`config.mk`:
```
export PLATFORM = asap7
export DESIGN_NAME = cnn_accel_csr
export DESIGN_NICKNAME = d
export VERILOG_FILES = /design/src/rtl/cnn_accel_csr.sv
export SDC_FILE = /design/constraint.sdc
export NUM_CORES = 1
export LEC_CHECK = 0
export BUFFER_PORTS_ARGS = -buffer_cell BUFx4_ASAP7_75t_R
export CAP_MARGIN = 30
export CORE_MARGIN = 1
export CORE_UTILIZATION = 52
export CORNER = TC
export CTS_BUF_LIST = BUFx4_ASAP7_75t_R BUFx8_ASAP7_75t_R
export DETAILED_ROUTE_END_ITERATION = 12
export GPL_TIMING_DRIVEN = 1
export PLACE_DENSITY = 0.76
export SKIP_CTS_REPAIR_TIMING = 1
export SLEW_MARGIN = 40
export SYNTH_ARGS = -nofsm -noshare
export SYNTH_HDL_FRONTEND = slang
export SYNTH_SLANG_ARGS = --single-unit
```
`constraint.sdc`:
```
# times in ps, capacitances in fF
create_clock -name clk -period 710 [get_ports clk]
set_input_delay 0 -clock clk [delete_from_list [all_inputs] [get_ports clk]]
set_output_delay 0 -clock clk [all_outputs]
set_load 0.5 [all_outputs]
```
`src/rtl/cnn_accel_csr.sv`:
```
// MMIO control/status block for the CNN accelerator. It holds the job configuration,
// runs the start/run/done handshake with the engine, and owns the watchdog and the interrupt.
//
// state | meaning
// ------+-----------------------------------------------------------
// IDLE  | no job in flight; START launches a job
// RUN   | engine busy; leaves on eng_done, watchdog expiry or SOFT_RST
module cnn_accel_csr #(
   parameter logic [31:0] VERSION = 32'h0001_0000,
   parameter int unsigned TIMEOUT = 1_000_000
) (
   input  logic        clk,
   input  logic        reset,
   input  logic        mmio_write_en,
   input  logic        mmio_read_en,
   input  logic [31:0] mmio_addr,
   input  logic [31:0] mmio_wdata,
   output logic [31:0] mmio_rdata,
   output logic        intr,
   output logic        eng_start,
   output logic        eng_abort,
   input  logic        eng_done,
   output logic [31:0] cfg_src_addr,
   output logic [31:0] cfg_dst_addr,
   output logic [31:0] cfg_wgt_addr,
   output logic [31:0] cfg_dims
);

   localparam logic [31:0] TMO      = 32'(TIMEOUT);
   localparam logic [31:0] TMO_LOAD = TMO - 32'd1;

   typedef enum logic {IDLE = 1'b0, RUN = 1'b1} state_t;

   state_t      state, state_nxt;
   logic [5:0]  idx;
   logic        wr_ctrl, wr_status;
   logic        start_wr, soft_rst;
   logic [2:0]  w1c;
   logic        irq_en;
   logic        st_done, st_err_start, st_err_tmo;
   logic [31:0] cycles;
   logic [31:0] wd_cnt;
   logic        tmo_hit;
   logic        start_go, abort_go;
   logic        set_done, set_err_start, set_err_tmo;
   logic [31:0] rd_mux;
   logic        unused_addr_bits;

   assign unused_addr_bits = ^{mmio_addr[31:8], mmio_addr[1:0]};

   assign idx       = mmio_addr[7:2];
   assign wr_ctrl   = mmio_write_en && (idx == 6'd0);
   assign wr_status = mmio_write_en && (idx == 6'd1);
   assign start_wr  = wr_ctrl && mmio_wdata[0];
   assign soft_rst  = wr_ctrl && mmio_wdata[2];
   assign w1c       = wr_status ? mmio_wdata[3:1] : 3'b000;

   // Watchdog is a down-counter loaded at launch; terminal count at zero is the timeout cycle.
   assign tmo_hit = (TMO != 32'd0) && (wd_cnt == 32'd0);

   always_ff @(posedge clk or negedge reset) begin
      if (!reset) state <= IDLE;
      else        state <= state_nxt;
   end

   always_comb begin
      state_nxt = state;
      case (state)
         IDLE: if (start_wr) state_nxt = RUN;
         RUN:  if (eng_done || tmo_hit) state_nxt = IDLE;
         default: state_nxt = IDLE;
      endcase
      if (soft_rst) state_nxt = IDLE;
   end

   // SOFT_RST outranks everything else written in the same cycle.
   always_comb begin
      start_go      = 1'b0;
      set_done      = 1'b0;
      set_err_start = 1'b0;
      set_err_tmo   = 1'b0;
      abort_go      = 1'b0;
      if (state == IDLE) begin
         start_go = start_wr && !soft_rst;
      end else begin
         set_done      = eng_done && !soft_rst;
         set_err_start = start_wr && !soft_rst;
         set_err_tmo   = tmo_hit && !eng_done && !soft_rst;
         abort_go      = set_err_tmo || soft_rst;
      end
   end

   always_comb begin
      rd_mux = 32'd0;
      case (idx)
         6'd0: rd_mux = {30'd0, irq_en, 1'b0};
         6'd1: rd_mux = {28'd0, st_err_tmo, st_err_start, st_done, (state == RUN)};
         6'd2: rd_mux = cfg_src_addr;
         6'd3: rd_mux = cfg_dst_addr;
         6'd4: rd_mux = cfg_wgt_addr;
         6'd5: rd_mux = cfg_dims;
         6'd6: rd_mux = cycles;
         6'd7: rd_mux = VERSION;
         default: rd_mux = 32'd0;
      endcase
   end

   always_ff @(posedge clk or negedge reset) begin
      if (!reset) begin
         mmio_rdata   <= 32'd0;
         intr         <= 1'b0;
         eng_start    <= 1'b0;
         eng_abort    <= 1'b0;
         cfg_src_addr <= 32'd0;
         cfg_dst_addr <= 32'd0;
         cfg_wgt_addr <= 32'd0;
         cfg_dims     <= 32'd0;
         irq_en       <= 1'b0;
         st_done      <= 1'b0;
         st_err_start <= 1'b0;
         st_err_tmo   <= 1'b0;
         cycles       <= 32'd0;
         wd_cnt       <= 32'd0;
      end else begin
         eng_start <= start_go;
         eng_abort <= abort_go;
         intr      <= irq_en && (st_done || st_err_start || st_err_tmo);

         if (mmio_read_en) mmio_rdata <= rd_mux;

         if (wr_ctrl) irq_en <= mmio_wdata[1];
         if (mmio_write_en && idx == 6'd2) cfg_src_addr <= mmio_wdata;
         if (mmio_write_en && idx == 6'd3) cfg_dst_addr <= mmio_wdata;
         if (mmio_write_en && idx == 6'd4) cfg_wgt_addr <= mmio_wdata;
         if (mmio_write_en && idx == 6'd5) cfg_dims     <= mmio_wdata;

         if (soft_rst) begin
            st_done      <= 1'b0;
            st_err_start <= 1'b0;
            st_err_tmo   <= 1'b0;
         end else begin
            st_done      <= set_done      || (st_done      && !w1c[0]);
            st_err_start <= set_err_start || (st_err_start && !w1c[1]);
            st_err_tmo   <= set_err_tmo   || (st_err_tmo   && !w1c[2]);
         end

         if (soft_rst || start_go)                         cycles <= 32'd0;
         else if (state == RUN && cycles != 32'hFFFF_FFFF) cycles <= cycles + 32'd1;

         if (start_go)                          wd_cnt <= TMO_LOAD;
         else if (state == RUN && wd_cnt != 0)  wd_cnt <= wd_cnt - 32'd1;
      end
   end

endmodule
```
---- Word level (Yosys, flattened, before mapping) ----
Index checks and enable logic that the tools add are counted.
storage, ports and cells
  register bits ........................... 232
  bits of input ports ..................... 69
  output and inout bits ................... 163
cells by class
  add/subtract/negate cells ............... 2
  equal/unequal tests ..................... 8
  multiplexer cells ....................... 18
  bitwise operators ....................... 1
  reductions and logical operators ........ 36
operators by type and width
  operator                 number
  $pmux W32 S8             1
  $mux W32                 4
  $add A32 B1 Y32 const B  1
  $logic_not A32 Y1        1
  $ne A32 B32 Y1 const B   1
  $reduce_bool A32 Y1      1
  $sub A32 B1 Y32 const B  1
  $eq A6 B3 Y1 const B     4
  $logic_and A1 B1 Y1      18
  $eq A6 B2 Y1 const B     2
  $mux W1                  11
  $logic_or A1 B1 Y1       8
  $eq A6 B1 Y1 const B     1
  $logic_not A6 Y1         1
  $logic_not A1 Y1         5
  $reduce_bool A2 Y1       2
  $mux W3                  1
  $pmux W1 S2              1
  $not A1 Y1               1

---- Logic depth before layout (Yosys ltp) ----
Gate-level depths: netlist (run 1).
  depth after elaboration ................. 8
  depth in mapped cells ................... 9

---- Least setup slack after synthesis (run 1) ----
Ideal clock, no wire load.
  path type ............................... reg2reg
  start point ............................. reg cycles[0]
  end point ............................... reg cycles[21]
  arrival ................................. 296.2 ps
  path slack .............................. 385.7 ps
  stages on the path, launching flop included .. 10
  buffers on the path ..................... 4
  cell sequence ........................... DFFASRHQNx1 BUFx6f OR5x1 BUFx6f OR2x6 OR4x1 BUFx6f BUFx12f AND2x2 AOI221x1
between the ends
  longest elaborated chain between the ends .. 3
  elaborated cells on any way between the ends .. 6
  classes of those cells .................. add/sub: 1; eq/ne: 1; mux: 2; reduce/logical: 2
RTL lines
  what                                               RTL line  text
  start: declaration                                 41        logic [31:0] cycles;
  start signal: assignment                           148       else if (state == RUN && cycles != 32'hFFFF_FFFF) cycles <= cycles + 32'd1;
  $add A32 B1 Y32 or $ne A32 B32 Y1 (tied branches)  148
  $mux W32 or $logic_and A1 B1 Y1 (tied branches)    148
  $mux W32 or $reduce_bool A2 Y1 (tied branches)     --
Parallel ways exist; a longest one is shown, timed or not. The select of a mux whose other input is x is not followed.
A chain may end at the register's enable or synchronous reset.

---- Worst setup path in the final report (run 1) ----
  start point ............................. reg cycles[0]
  end point ............................... reg cycles[29]
Same word-level chain as after synthesis.

==> out/results.ini, run 1 <==
[placement]
dp.cells = 1753
place_ws_ps = 300
placed_area_um2 = 212
gp_congestion = 0.568
dpl.hpwl_mm = 3.05
port_buffers = 205

[global_routing]
grt_pass1_wl_mm = 6.71
gr-total-overflow = 0
grt_max_degree = 55
grt_pass1_vias = 12100
track_usage_pct = 12.2

[power]
seq_power_share_pct = 42.0
p_clk_share_pct = 29.7
pwr-share-comb_pct = 28.3
power_per_cell_area_nw_per_um2 = 4740
p_int_uw = 777
p_leak_uw = 0.182
max-vdd-ir-drop_uv = 1540
switchingPower_uw = 341
switching_share_pct = 30.5

[clock_network]
cts-root-buf = BUFx4
cts_tree = done
path_clk_slew_ps = 16
clock-sinks = 232
clockBufferDepth = 3
cts_made_buffers = 28
clock_latency_ps = 101
htreeDepth = 1

[run]
cap_viol_max_count = 0

[sta]
setup_ws_ps = 288
whs_ps = 2.78
slew_headroom_pct = 38.0
rsz0062_at_grt = no
finalHoldViolCount = 0
finalSetupViolCount = 0
max_freq_mhz = 2370
worstMarginPinSlew_ps = 198
fin_skew_ps = 7.15
final_max_slew_viol_count = 0
fin_crit_ps = 422
finalSetupTns_ps = 0
post-route-period-util_pct = 59.5

[layout]
drive_above_1_share_pct = 35.9
insertedDiodeCount = 0
final_cell_count_no_fill = 2019
area_growth_pct = 31.7
fin_area_um2 = 236
final_nets = 1932

[worst_setup_path]
cp-start-kind = flop
crit_path_max_fanout = 17
ff2ff_setup_slack_ps = 288
cp-end-kind = flop
critical_path_class = flop to flop
cp.arrival_ps = 496
r2r_end = cycles[29]$_DFFE_PN0P_
cp.required_ps = 783
reg2reg_from = cycles[0]$_DFFE_PN0P_
r2r_cells = 5

[logic_synthesis]
synth_area_um2 = 179
synthFlopType = DFFASRHQNx1
ys_seq_elements = 232
ys_types = 42
synth_cells = 1234
async_flop_share_pct = 100
yosysSeqAreaShare_pct = 49.1
ys_warn_count = 1
synth_area_per_cell_um2 = 0.145

[detailed_routing]
route.m4.wl_um = 619
m2_length_mm = 1.54
route.m3.wl_mm = 2.40
drt_first_pass_iters = 4
routedWlPerCell_um = 2.32
wl_mm = 4.68
via_count = 14700
final_antenna_net_count = 0
route.detailed.drc = 0
vias_per_cell = 7.27
drt_iter0_drc = 392

[floorplan]
ioPinCount = 232
die_width_um = 20.6
start_util_pct = 52.6
rows = 68
fp.dieArea_um2 = 422
coreArea_um2 = 340
fp.dieH_um = 20.6

[hold_path]
hold_class = primary input to asynchronous set/reset pin

[status]
status = finished, final reports clean

==> area by class of cell <==
type / count / area, um2
clock buffers: 49 / 7.41
repair buffers: 443 / 41.1
multi-input cells: 704 / 75.3
well taps: 136 / 3.97
clock inverters: 1 / 0.0583
inverters: 222 / 9.72
flip-flops and latches: 232 / 87.9
fillers: 1606 / 104
tie cells: 232 / 10.1
==> through the flow <==
stage	utilization (%)	power, uW
detailed placement	62.3	761
global placement	61.5	752
finish	69.3	1120
floorplan	-	638
CTS	64.5	1090
global route	69.3	1150
==> kinds of logic after synthesis <==
family / synth area share [%]
AOI/OAI and AO/OA: 22.9
xor gates and xnor gates: 0.269
DFF: 49.1
and+or+nand+nor: 18.9
other: 0.0244
buffers and inverters: 8.77
==> layout by cell type (no fill, tap or decap), types with 3 or more instances in the layout <==
master / instances
OA222x2: 28
AOI21x1: 35
BUFx8: 33
NOR3x1: 8
AND4x1: 18
AND3x1: 50
OR3x1: 39
BUFx24: 3
OR4x1: 22
OA31x2: 6
AND5x1: 10
OA21x2: 25
AOI22x1: 4
OA211x2: 14
AO31x2: 7
OR5x1: 4
NOR2x1: 116
AOI211x1: 10
NAND2x1: 18
AO32x1: 3
BUFx2: 214
BUFx6f: 8
AO21x1: 142
OAI22x1: 9
BUFx16f: 3
AOI221x1: 4
BUFx4: 220
OR2x2: 12
AND2x2: 51
DFFASRHQNx1: 232
AO22x1: 8
NAND3x1: 7
TIEHIx1: 232
BUFx3: 8
AO221x1: 4
INVx1: 221
OA22x2: 32
OAI21x1: 11
==> worst max path at each step <==
stage | startpoint | endpoint | slack, ps | cells after the start
3_5_place_dp | cycles[0]$_DFFE_PN0P_ | cycles[16]$_DFFE_PN0P_ | 300 | 5
2_1_floorplan | cycles[0]$_DFFE_PN0P_ | cycles[21]$_DFFE_PN0P_ | 386 | 9
3_3_place_gp | cycles[0]$_DFFE_PN0P_ | cycles[29]$_DFFE_PN0P_ | 303 | 5
4_1_cts | cycles[0]$_DFFE_PN0P_ | cycles[16]$_DFFE_PN0P_ | 291 | 5
6_report | cycles[0]$_DFFE_PN0P_ | cycles[29]$_DFFE_PN0P_ | 288 | 5
5_1_grt | cycles[0]$_DFFE_PN0P_ | cycles[29]$_DFFE_PN0P_ | 276 | 5
==> synth_stat cells (10+ instances only) <==
| cell | count | area (um2) |
|---|---|---|
| AND2x2 | 51 | 4.46 |
| AND3x1 | 50 | 4.37 |
| AND4x1 | 18 | 1.84 |
| AND5x1 | 10 | 1.17 |
| AO21x1 | 142 | 12.4 |
| AOI211x1 | 10 | 1.75 |
| AOI21x1 | 35 | 4.08 |
| BUFx2 | 66 | 4.81 |
| DFFASRHQNx1 | 232 | 87.9 |
| INVx1 | 222 | 9.71 |
| NAND2x1 | 18 | 1.57 |
| NOR2x1 | 116 | 10.1 |
| OA211x2 | 14 | 1.63 |
| OA21x2 | 25 | 2.55 |
| OA222x2 | 28 | 4.90 |
| OA22x2 | 32 | 4.67 |
| OAI21x1 | 11 | 1.28 |
| OR2x2 | 12 | 1.05 |
| OR3x1 | 39 | 3.41 |
| OR4x1 | 22 | 2.25 |
==> worst max-delay path, stage by stage, from the launching register on <==
cell         delay (ps)
DFFASRHQNx1          91
OR5x1                85
OR2x6                43
OR4x1                93
AND2x2               58
AOI221x1             20
==> metal layers <==
metal | global-route usage [%] | vias up | share of wire (%)
M1 | - | 5219 | -
M2 | 29.4 | 7971 | 33
M3 | 25.1 | 1295 | 51
M4 | 2.76 | 184 | 13
M5 | 2.32 | 0 | 2.8
M6 | 0 | 0 | 0
M7 | 0 | - | 0
==> sequential cells by signal (all words and copies together) (netlist names) <==
signal and flops:
intr 1, cfg_dims 32, cycles 32, cfg_src_addr 32
mmio_rdata 32, st_done 1, eng_abort 1, cfg_wgt_addr 32
st_err_start 1, eng_start 1, cfg_dst_addr 32, state 1
irq_en 1, wd_cnt 32, st_err_tmo 1
==> power by group through the flow <==
stage | clock network (uW) | logic [uW] | registers [uW]
detailed placement | 0 | 285 | 475
global placement | 0 | 278 | 474
CTS | 331 | 286 | 468
finish | 332 | 317 | 470
global route | 345 | 331 | 474
floorplan | 0 | 177 | 461
Note: power is estimated with default switching activity, not from simulation.
==> inputs of run 2 (changes only) <==
--- a/config.mk
+++ b/config.mk
@@ -5,6 +5,7 @@
 export SDC_FILE = /design/constraint.sdc
 export NUM_CORES = 1
 export LEC_CHECK = 0
+export ABC_AREA = 1
 export BUFFER_PORTS_ARGS = -buffer_cell BUFx4_ASAP7_75t_R
 export CAP_MARGIN = 30
 export CORE_MARGIN = 1
@@ -13,7 +14,7 @@
 export CTS_BUF_LIST = BUFx4_ASAP7_75t_R BUFx8_ASAP7_75t_R
 export DETAILED_ROUTE_END_ITERATION = 12
 export GPL_TIMING_DRIVEN = 1
-export PLACE_DENSITY = 0.76
+export PLACE_DENSITY = 0.75
 export SKIP_CTS_REPAIR_TIMING = 1
 export SLEW_MARGIN = 40
 export SYNTH_ARGS = -nofsm -noshare
==> constraint.sdc (replaced) <==
# times in ps, capacitances in fF
create_clock -name clk -period 390 [get_ports clk]
set_input_delay 0 -clock clk [delete_from_list [all_inputs] [get_ports clk]]
set_output_delay 0 -clock clk [all_outputs]
set_load 0.5 [all_outputs]
==> run 2 against run 1 <==
  * Core utilization down 1.5 points
  * Area after synthesis up 9.4%
  * Final cell count up 12%
  * Sequential cell count unchanged
  * Worst hold slack better by 2.5 ps
  * Via count up 4.1%
  * Sequential power up 92%
  * Register-to-register slack worse by 240 ps
  * Critical path type unchanged
  * Combinational power up 140%
  * Clock skew up 1.3 ps
==> out/results.ini, run 2 <==
[status]
status = finished, final reports clean  ; unchanged

[worst_setup_path]
cp_slowest_cell = DFFASRHQNx1  ; was OR4x1
crit_path_max_fanout = 22  ; was 17
max_stage_delay_ps = 76  ; was 93 ps
worstPathCellList = NOR2x2 -> NAND2x2 -> NOR2x2 -> NAND2x2 -> NOR2x2 -> AOI21x1 -> BUFx3 -> AOI21x1 -> NOR2x2  ; was OR5x1 -> OR2x6 -> OR4x1 -> AND2x2 -> AOI221x1
cp-start-kind = flop  ; unchanged
cp.required_ps = 468  ; was 783 ps
cp_num_buf_inv = 1  ; was 0
ff2ff_setup_slack_ps = 43  ; was 288 ps
path_delay_family = simple AND/OR/NAND/NOR gates  ; unchanged
critical_path_class = flop to flop  ; unchanged
cp.arrival_ps = 425  ; was 496 ps
cp-end-kind = flop  ; unchanged
path_common_cell = NOR2x2

[logic_synthesis]
synth_area_per_cell_um2 = 0.134  ; was 0.145 um2
yosys-top-cells-area = DFFASRHQNx1, NOR2x1, NAND2x1, AO21x1, INVx1  ; was DFFASRHQNx1, AO21x1, NOR2x1, INVx1, OA222x2
synthTopCellsByCount = DFFASRHQNx1, INVx1, NOR2x1, NAND2x1, AO21x1  ; was DFFASRHQNx1, INVx1, AO21x1, NOR2x1, BUFx2
synth_area_um2 = 196  ; was 179 um2
synth_cells = 1463  ; was 1,234
ys_types = 32  ; was 42
ys_seq_elements = 232  ; unchanged
yosysSeqAreaShare_pct = 44.9  ; was 49.1%
synth_largest_area_cell = DFFASRHQNx1  ; unchanged
async_flop_share_pct = 100  ; unchanged
synth_top_area_share_pct = 44.9  ; was 49.1%
synthFlopType = DFFASRHQNx1  ; unchanged
ys_warn_count = 1  ; unchanged

[sta]
whs_ps = 5.31  ; was 2.78 ps
fin_skew_ps = 8.49  ; was 7.15 ps
rsz0062_at_grt = no  ; unchanged
fin_crit_ps = 347  ; was 422 ps
worstMarginPinSlew_ps = 178  ; was 198 ps
finalSetupTns_ps = 0  ; unchanged
max_freq_mhz = 2880  ; was 2370 MHz
finalSetupViolCount = 0  ; unchanged
slew_headroom_pct = 44.3  ; was 38.0%
post-route-period-util_pct = 88.9  ; was 59.5%
final_max_slew_viol_count = 0  ; unchanged
finalHoldViolCount = 0  ; unchanged

[global_routing]
grt_pass1_vias = 13300  ; was 12,100
gr-total-overflow = 0  ; unchanged
grt_pass1_wl_mm = 7.14  ; was 6.71 mm
track_usage_pct = 12.1  ; was 12.2%
grt_max_degree = 88  ; was 55

[power]
finalPower_uw = 2250  ; was 1120 uW
max-vdd-ir-drop_uv = 2950  ; was 1540 uV
power_per_cell_area_nw_per_um2 = 8970  ; was 4740 nW/um2
p_leak_uw = 0.194  ; was 0.182 uW

[layout]
final_nets = 2176  ; was 1,932
drive_above_1_share_pct = 29.9  ; was 35.9%
regArea_um2 = 87.9  ; unchanged
mostFrequentLayoutCells = INVx1, DFFASRHQNx1, TIEHIx1  ; was DFFASRHQNx1, TIEHIx1, INVx1
multi_input_area_um2 = 91.2  ; was 75.3 um2
fin_util_pct = 67.8  ; was 69.3%
insertedDiodeCount = 0  ; unchanged
area_growth_pct = 28.3  ; was 31.7%
fill_cells = 1961  ; was 1,606

[clock_network]
clock-sinks = 232  ; unchanged
cts_tree = done  ; unchanged
htreeDepth = 1  ; unchanged
clock_latency_ps = 101  ; about the same
cts_made_buffers = 29  ; was 28
path_clk_slew_ps = 15  ; was 16 ps
clockBufferDepth = 3  ; unchanged
cts-root-buf = BUFx4  ; unchanged

[hold_path]
hold_class = primary input to flop  ; was primary input to asynchronous set/reset pin

[detailed_routing]
wl_mm = 4.87  ; was 4.68 mm
route.m4.wl_um = 521  ; was 619 um
via_count = 15300  ; was 14,700
m2_length_mm = 1.63  ; was 1.54 mm
routedWlPerCell_um = 2.15  ; was 2.32 um
drt_first_pass_iters = 6  ; was 4
drt_iter0_drc = 354  ; was 392
vias_per_cell = 6.74  ; was 7.27
route.detailed.drc = 0  ; unchanged
route.m3.wl_mm = 2.55  ; was 2.40 mm
final_antenna_net_count = 0  ; unchanged

[floorplan]
fp.dieH_um = 21.4  ; was 20.6 um
start_util_pct = 52.9  ; was 52.6%
rows = 71  ; was 68
coreArea_um2 = 371  ; was 340 um2
fp.dieArea_um2 = 458  ; was 422 um2
die_width_um = 21.4  ; was 20.6 um
ioPinCount = 232  ; unchanged

[run]
cap_viol_max_count = 0  ; unchanged

[placement]
dpl.hpwl_mm = 3.23  ; was 3.05 mm
port_buffers = 205  ; unchanged
gp_congestion = 0.582  ; was 0.568

[run 2: cell types whose count changed after synthesis, moves of 19 or more]
cell / previous run / this run
AND2x2: 51 / 26
AND3x1: 50 / 80
AOI21x1: 35 / 59
AOI22x1: 4 / 23
NAND2x1: 18 / 187
NOR2x1: 116 / 215
OA21x2: 25 / 47
OA222x2: 28 / 0
OA22x2: 32 / 0
OR3x1: 39 / 1
OR4x1: 22 / 0
[run 2: kinds of logic (layout without fill, tap and decap cells)]
family                 count (synthesis)  in the layout  synth area share (%)
other                                  1            232                0.0223
XOR/XNOR                              22             22                  1.80
flip-flops                           232            232                  44.9
AND/OR/NAND/NOR                      584            584                  28.0
AO/OA/AOI/OAI                        316            316                  16.7
buffers and inverters                308            738                  8.53
[run 2: worst reg2reg max path, stage by stage, from the launching register on]
cell and delay [ps]:
DFFASRHQNx1 76, NOR2x2 33, NAND2x2 29, NOR2x2 26, NAND2x2 29, NOR2x2 21, AOI21x1 19, BUFx3 46
AOI21x1 35, NOR2x2 13
[run 2: per-stage QoR]
step,std cells,setup WS [ps],area [um2]
after global placement,1992,45.3,227
after global routing,2266,28.4,251
final,2266,43.2,251
after detailed placement,1992,42.1,227
after floorplan,1694,76.2,206
after CTS,2040,45.1,234
[run 2: metal layers]
layer | GRT usage, % | part of all wire [%] | vias up
M6 | 0 | 0 | 0
M1 | - | - | 5652
M7 | 0 | 0 | -
M4 | 2.61 | 11 | 204
M3 | 25.6 | 52 | 1043
M2 | 28.0 | 33 | 8372
M5 | 2.72 | 3.4 | 0
[run 2: power breakdown]
group | internal [uW] | total, uW | switching (uW)
Clock | 335 | 584 | 249
Combinational | 386 | 767 | 381
Sequential | 774 | 901 | 127
[run 2: area by class of cell]
cell class / count / area share (%)
multi-input cells: 922 / 36.3
flip-flops and latches: 232 / 35.0
repair buffers: 456 / 16.1
inverters: 234 / 4.09
tie cells: 232 / 4.04
clock buffers: 46 / 2.77
well taps: 142 / 1.65
clock inverters: 2 / 0.0464
[run 2: final timing paths]
kind	startpoint	to	cells past startpoint
max	cycles[0]$_DFFE_PN0P_	cycles[25]$_DFFE_PN0P_	9
min	mmio_wdata[3]	st_err_tmo$_DFF_PN0_	7
max reg2reg	cycles[0]$_DFFE_PN0P_	cycles[25]$_DFFE_PN0P_	9
min reg2reg	wd_cnt[2]$_DFFE_PN0P_	wd_cnt[2]$_DFFE_PN0P_	1
max in group asynchronous	reset	wd_cnt[2]$_DFFE_PN0P_	7
min in group asynchronous	reset	cfg_dims[14]$_DFFE_PN0P_	7
==> inputs of run 3 (changes only) <==
--- a/config.mk
+++ b/config.mk
@@ -5,7 +5,6 @@
 export SDC_FILE = /design/constraint.sdc
 export NUM_CORES = 1
 export LEC_CHECK = 0
-export ABC_AREA = 1
 export BUFFER_PORTS_ARGS = -buffer_cell BUFx4_ASAP7_75t_R
 export CAP_MARGIN = 30
 export CORE_MARGIN = 1
@@ -14,7 +13,7 @@
 export CTS_BUF_LIST = BUFx4_ASAP7_75t_R BUFx8_ASAP7_75t_R
 export DETAILED_ROUTE_END_ITERATION = 12
 export GPL_TIMING_DRIVEN = 1
-export PLACE_DENSITY = 0.75
+export PLACE_DENSITY = 0.76
 export SKIP_CTS_REPAIR_TIMING = 1
 export SLEW_MARGIN = 40
 export SYNTH_ARGS = -nofsm -noshare
==> run 3 against run 2 <==
  * Critical path depth down 3
  * Worst setup slack worse by 5.2 ps
  * Cell area down 6.0%
  * Combinational power down 23%
  * Fmax down 1.5%
  * Sequential cell count unchanged
  * Sequential power down 6.0%
  * Register-to-register slack worse by 5 ps
  * Sequential share of layout area up 2.2 points
  * Via count down 3.9%
  * Critical endpoint is now cycles[6]$_DFFE_PN0P_
==> out/results.ini, run 3 (synthesis gave the netlist of run 1 again) <==
[clock_network]
cts_tree = done  ; unchanged
cts_made_buffers = 29  ; unchanged
cts-root-buf = BUFx4  ; unchanged
clock_latency_ps = 104  ; was 101 ps
htreeDepth = 1  ; unchanged
path_clk_slew_ps = 16  ; was 15 ps
clockBufferDepth = 3  ; unchanged
clock-sinks = 232  ; unchanged

[floorplan]
rows = 68  ; was 71
start_util_pct = 52.6  ; was 52.9%
die_width_um = 20.6  ; was 21.4 um
ioPinCount = 232  ; unchanged
fp.dieH_um = 20.6  ; was 21.4 um
fp.dieArea_um2 = 422  ; was 458 um2
coreArea_um2 = 340  ; was 371 um2

[detailed_routing]
final_antenna_net_count = 0  ; unchanged
routedWlPerCell_um = 2.25  ; was 2.15 um
drt_iter0_drc = 402  ; was 354
route.m3.wl_mm = 2.32  ; was 2.55 mm
via_count = 14700  ; was 15,300
route.m4.wl_um = 638  ; was 521 um
vias_per_cell = 7.20  ; was 6.74
wl_mm = 4.58  ; was 4.87 mm
m2_length_mm = 1.49  ; was 1.63 mm
drt_first_pass_iters = 5  ; was 6
route.detailed.drc = 0  ; unchanged

[sta]
post-route-period-util_pct = 90.3  ; was 88.9%
slew_headroom_pct = 45.7  ; was 44.3%
finalSetupTns_ps = 0  ; unchanged
fin_skew_ps = 10.0  ; was 8.49 ps
worstMarginPinSlew_ps = 174  ; was 178 ps
whs_ps = 4.75  ; was 5.31 ps
finalHoldViolCount = 0  ; unchanged
rsz0062_at_grt = no  ; unchanged
finalSetupViolCount = 0  ; unchanged
fin_crit_ps = 352  ; was 347 ps
final_max_slew_viol_count = 0  ; unchanged
max_freq_mhz = 2840  ; was 2880 MHz

[global_routing]
grt_max_degree = 90  ; was 88
track_usage_pct = 12.0  ; was 12.1%
gr-total-overflow = 0  ; unchanged
grt_pass1_wl_mm = 6.67  ; was 7.14 mm
grt_pass1_vias = 12100  ; was 13,300

[placement]
dp.cells = 1766  ; was 1,992
dpl.hpwl_mm = 3.08  ; was 3.23 mm
port_buffers = 205  ; unchanged
gp_congestion = 0.590  ; was 0.582

[layout]
insertedDiodeCount = 0  ; unchanged
area_growth_pct = 32.0  ; was 28.3%
mostFrequentLayoutCells = DFFASRHQNx1, TIEHIx1, INVx1, BUFx4, BUFx2  ; was INVx1, DFFASRHQNx1, TIEHIx1
final_nets = 1954  ; was 2,176
drive_above_1_share_pct = 36.6  ; was 29.9%
final_cell_count_no_fill = 2040  ; was 2,266
fill_cells = 1644  ; was 1,961

[worst_setup_path]
startpoint = cycles[21]$_DFFE_PN0P_  ; was cycles[0]$_DFFE_PN0P_
r2r_end = cycles[6]$_DFFE_PN0P_  ; was cycles[25]$_DFFE_PN0P_
crit_path_max_fanout = 11  ; was 22
r2r_cells = 6  ; was 9
critical_path_class = flop to flop  ; unchanged
max_stage_delay_ps = 71  ; was 76 ps
cp.arrival_ps = 437  ; was 425 ps
worstPathCellList = OR4x1 -> OR3x1 -> OR4x1 -> BUFx3 -> NAND2x1 -> OA211x2  ; was NOR2x2 -> NAND2x2 -> NOR2x2 -> NAND2x2 -> NOR2x2 -> AOI21x1 -> BUFx3 -> AOI21x1 -> NOR2x2
cp_num_buf_inv = 1  ; unchanged
cp-end-kind = flop  ; unchanged
reg2reg_from = cycles[21]$_DFFE_PN0P_  ; was cycles[0]$_DFFE_PN0P_
cp-start-kind = flop  ; unchanged
cp.required_ps = 475  ; was 468 ps
ff2ff_setup_slack_ps = 38  ; was 43 ps
path_common_cell = OR4x1  ; was NOR2x2
path_delay_family = simple AND/OR/NAND/NOR gates  ; unchanged
cp_slowest_cell = DFFASRHQNx1  ; unchanged

[power]
power_per_cell_area_nw_per_um2 = 8620  ; was 8970 nW/um2
max-vdd-ir-drop_uv = 2510  ; was 2950 uV
p_leak_uw = 0.182  ; was 0.194 uW

[run]
cap_viol_max_count = 0  ; unchanged

[status]
status = finished, final reports clean  ; unchanged

[hold_path]
hold_class = primary input to asynchronous set/reset pin  ; was primary input to flop

[run 3: cell count changes in the layout (fill, tap and decap cells not counted), moves of 24 or more]
cell and delta:
NAND2x1 -169, NOR2x1 -99, OR3x1 +38, OA22x2 +32, AND3x1 -30, OA222x2 +28, AND2x2 +25, AOI21x1 -24
[run 3: power breakdown]
group | internal [uW] | leakage (uW) | switching, uW | total, uW
Sequential | 728 | 0.0409 | 118 | 847
Clock | 346 | 0.00966 | 250 | 596
Combinational | 339 | 0.131 | 255 | 594
Total | 1410 | 0.182 | 623 | 2040
[run 3: how the worst max path moves through the flow]
stage	end	slack [ps]	cells after the start
3_3_place_gp	wd_cnt[20]$_DFFE_PN0P_	46	5
5_1_grt	wd_cnt[22]$_DFFE_PN0P_	27	5
2_1_floorplan	cycles[21]$_DFFE_PN0P_	66	9
4_1_cts	wd_cnt[22]$_DFFE_PN0P_	40	5
3_5_place_dp	wd_cnt[22]$_DFFE_PN0P_	40	5
6_report	cycles[6]$_DFFE_PN0P_	38	6
[run 3: through the flow]
stage | util, % | worst slack (ps) | power (uW) | area (um2)
3_3_place_gp | 62.1 | 45.5 | 1380 | 211
4_1_cts | 64.3 | 39.7 | 1970 | 219
3_5_place_dp | 62.1 | 40.3 | 1390 | 211
6_report | 69.5 | 38.0 | 2040 | 236
2_1_floorplan | - | 65.7 | 1160 | 189
5_1_grt | 69.5 | 26.9 | 2100 | 236
[run 3: area by class of cell]
type | count | area, um2 | share of cell area, %
clock buffer | 48 | 7.16 | 3.03
clock inverter | 2 | 0.190 | 0.0802
inverter | 222 | 9.72 | 4.12
multi-input combinational | 704 | 75.3 | 31.9
sequential | 232 | 87.9 | 37.2
tap | 136 | 3.97 | 1.68
tie | 232 | 10.1 | 4.30
timing repair buffer | 464 | 41.8 | 17.7
[run 3: layer usage]
layer,global-route usage [%],share of wire [%]
M7,0,0
M6,0,0
M5,2.07,3.0
M4,2.82,14
M3,24.8,51
M2,29.1,32
[run 3: tightest hold or removal path: cells and delay by family]
family / cells / cell delay (ps)
buf+inv: 8 / 140
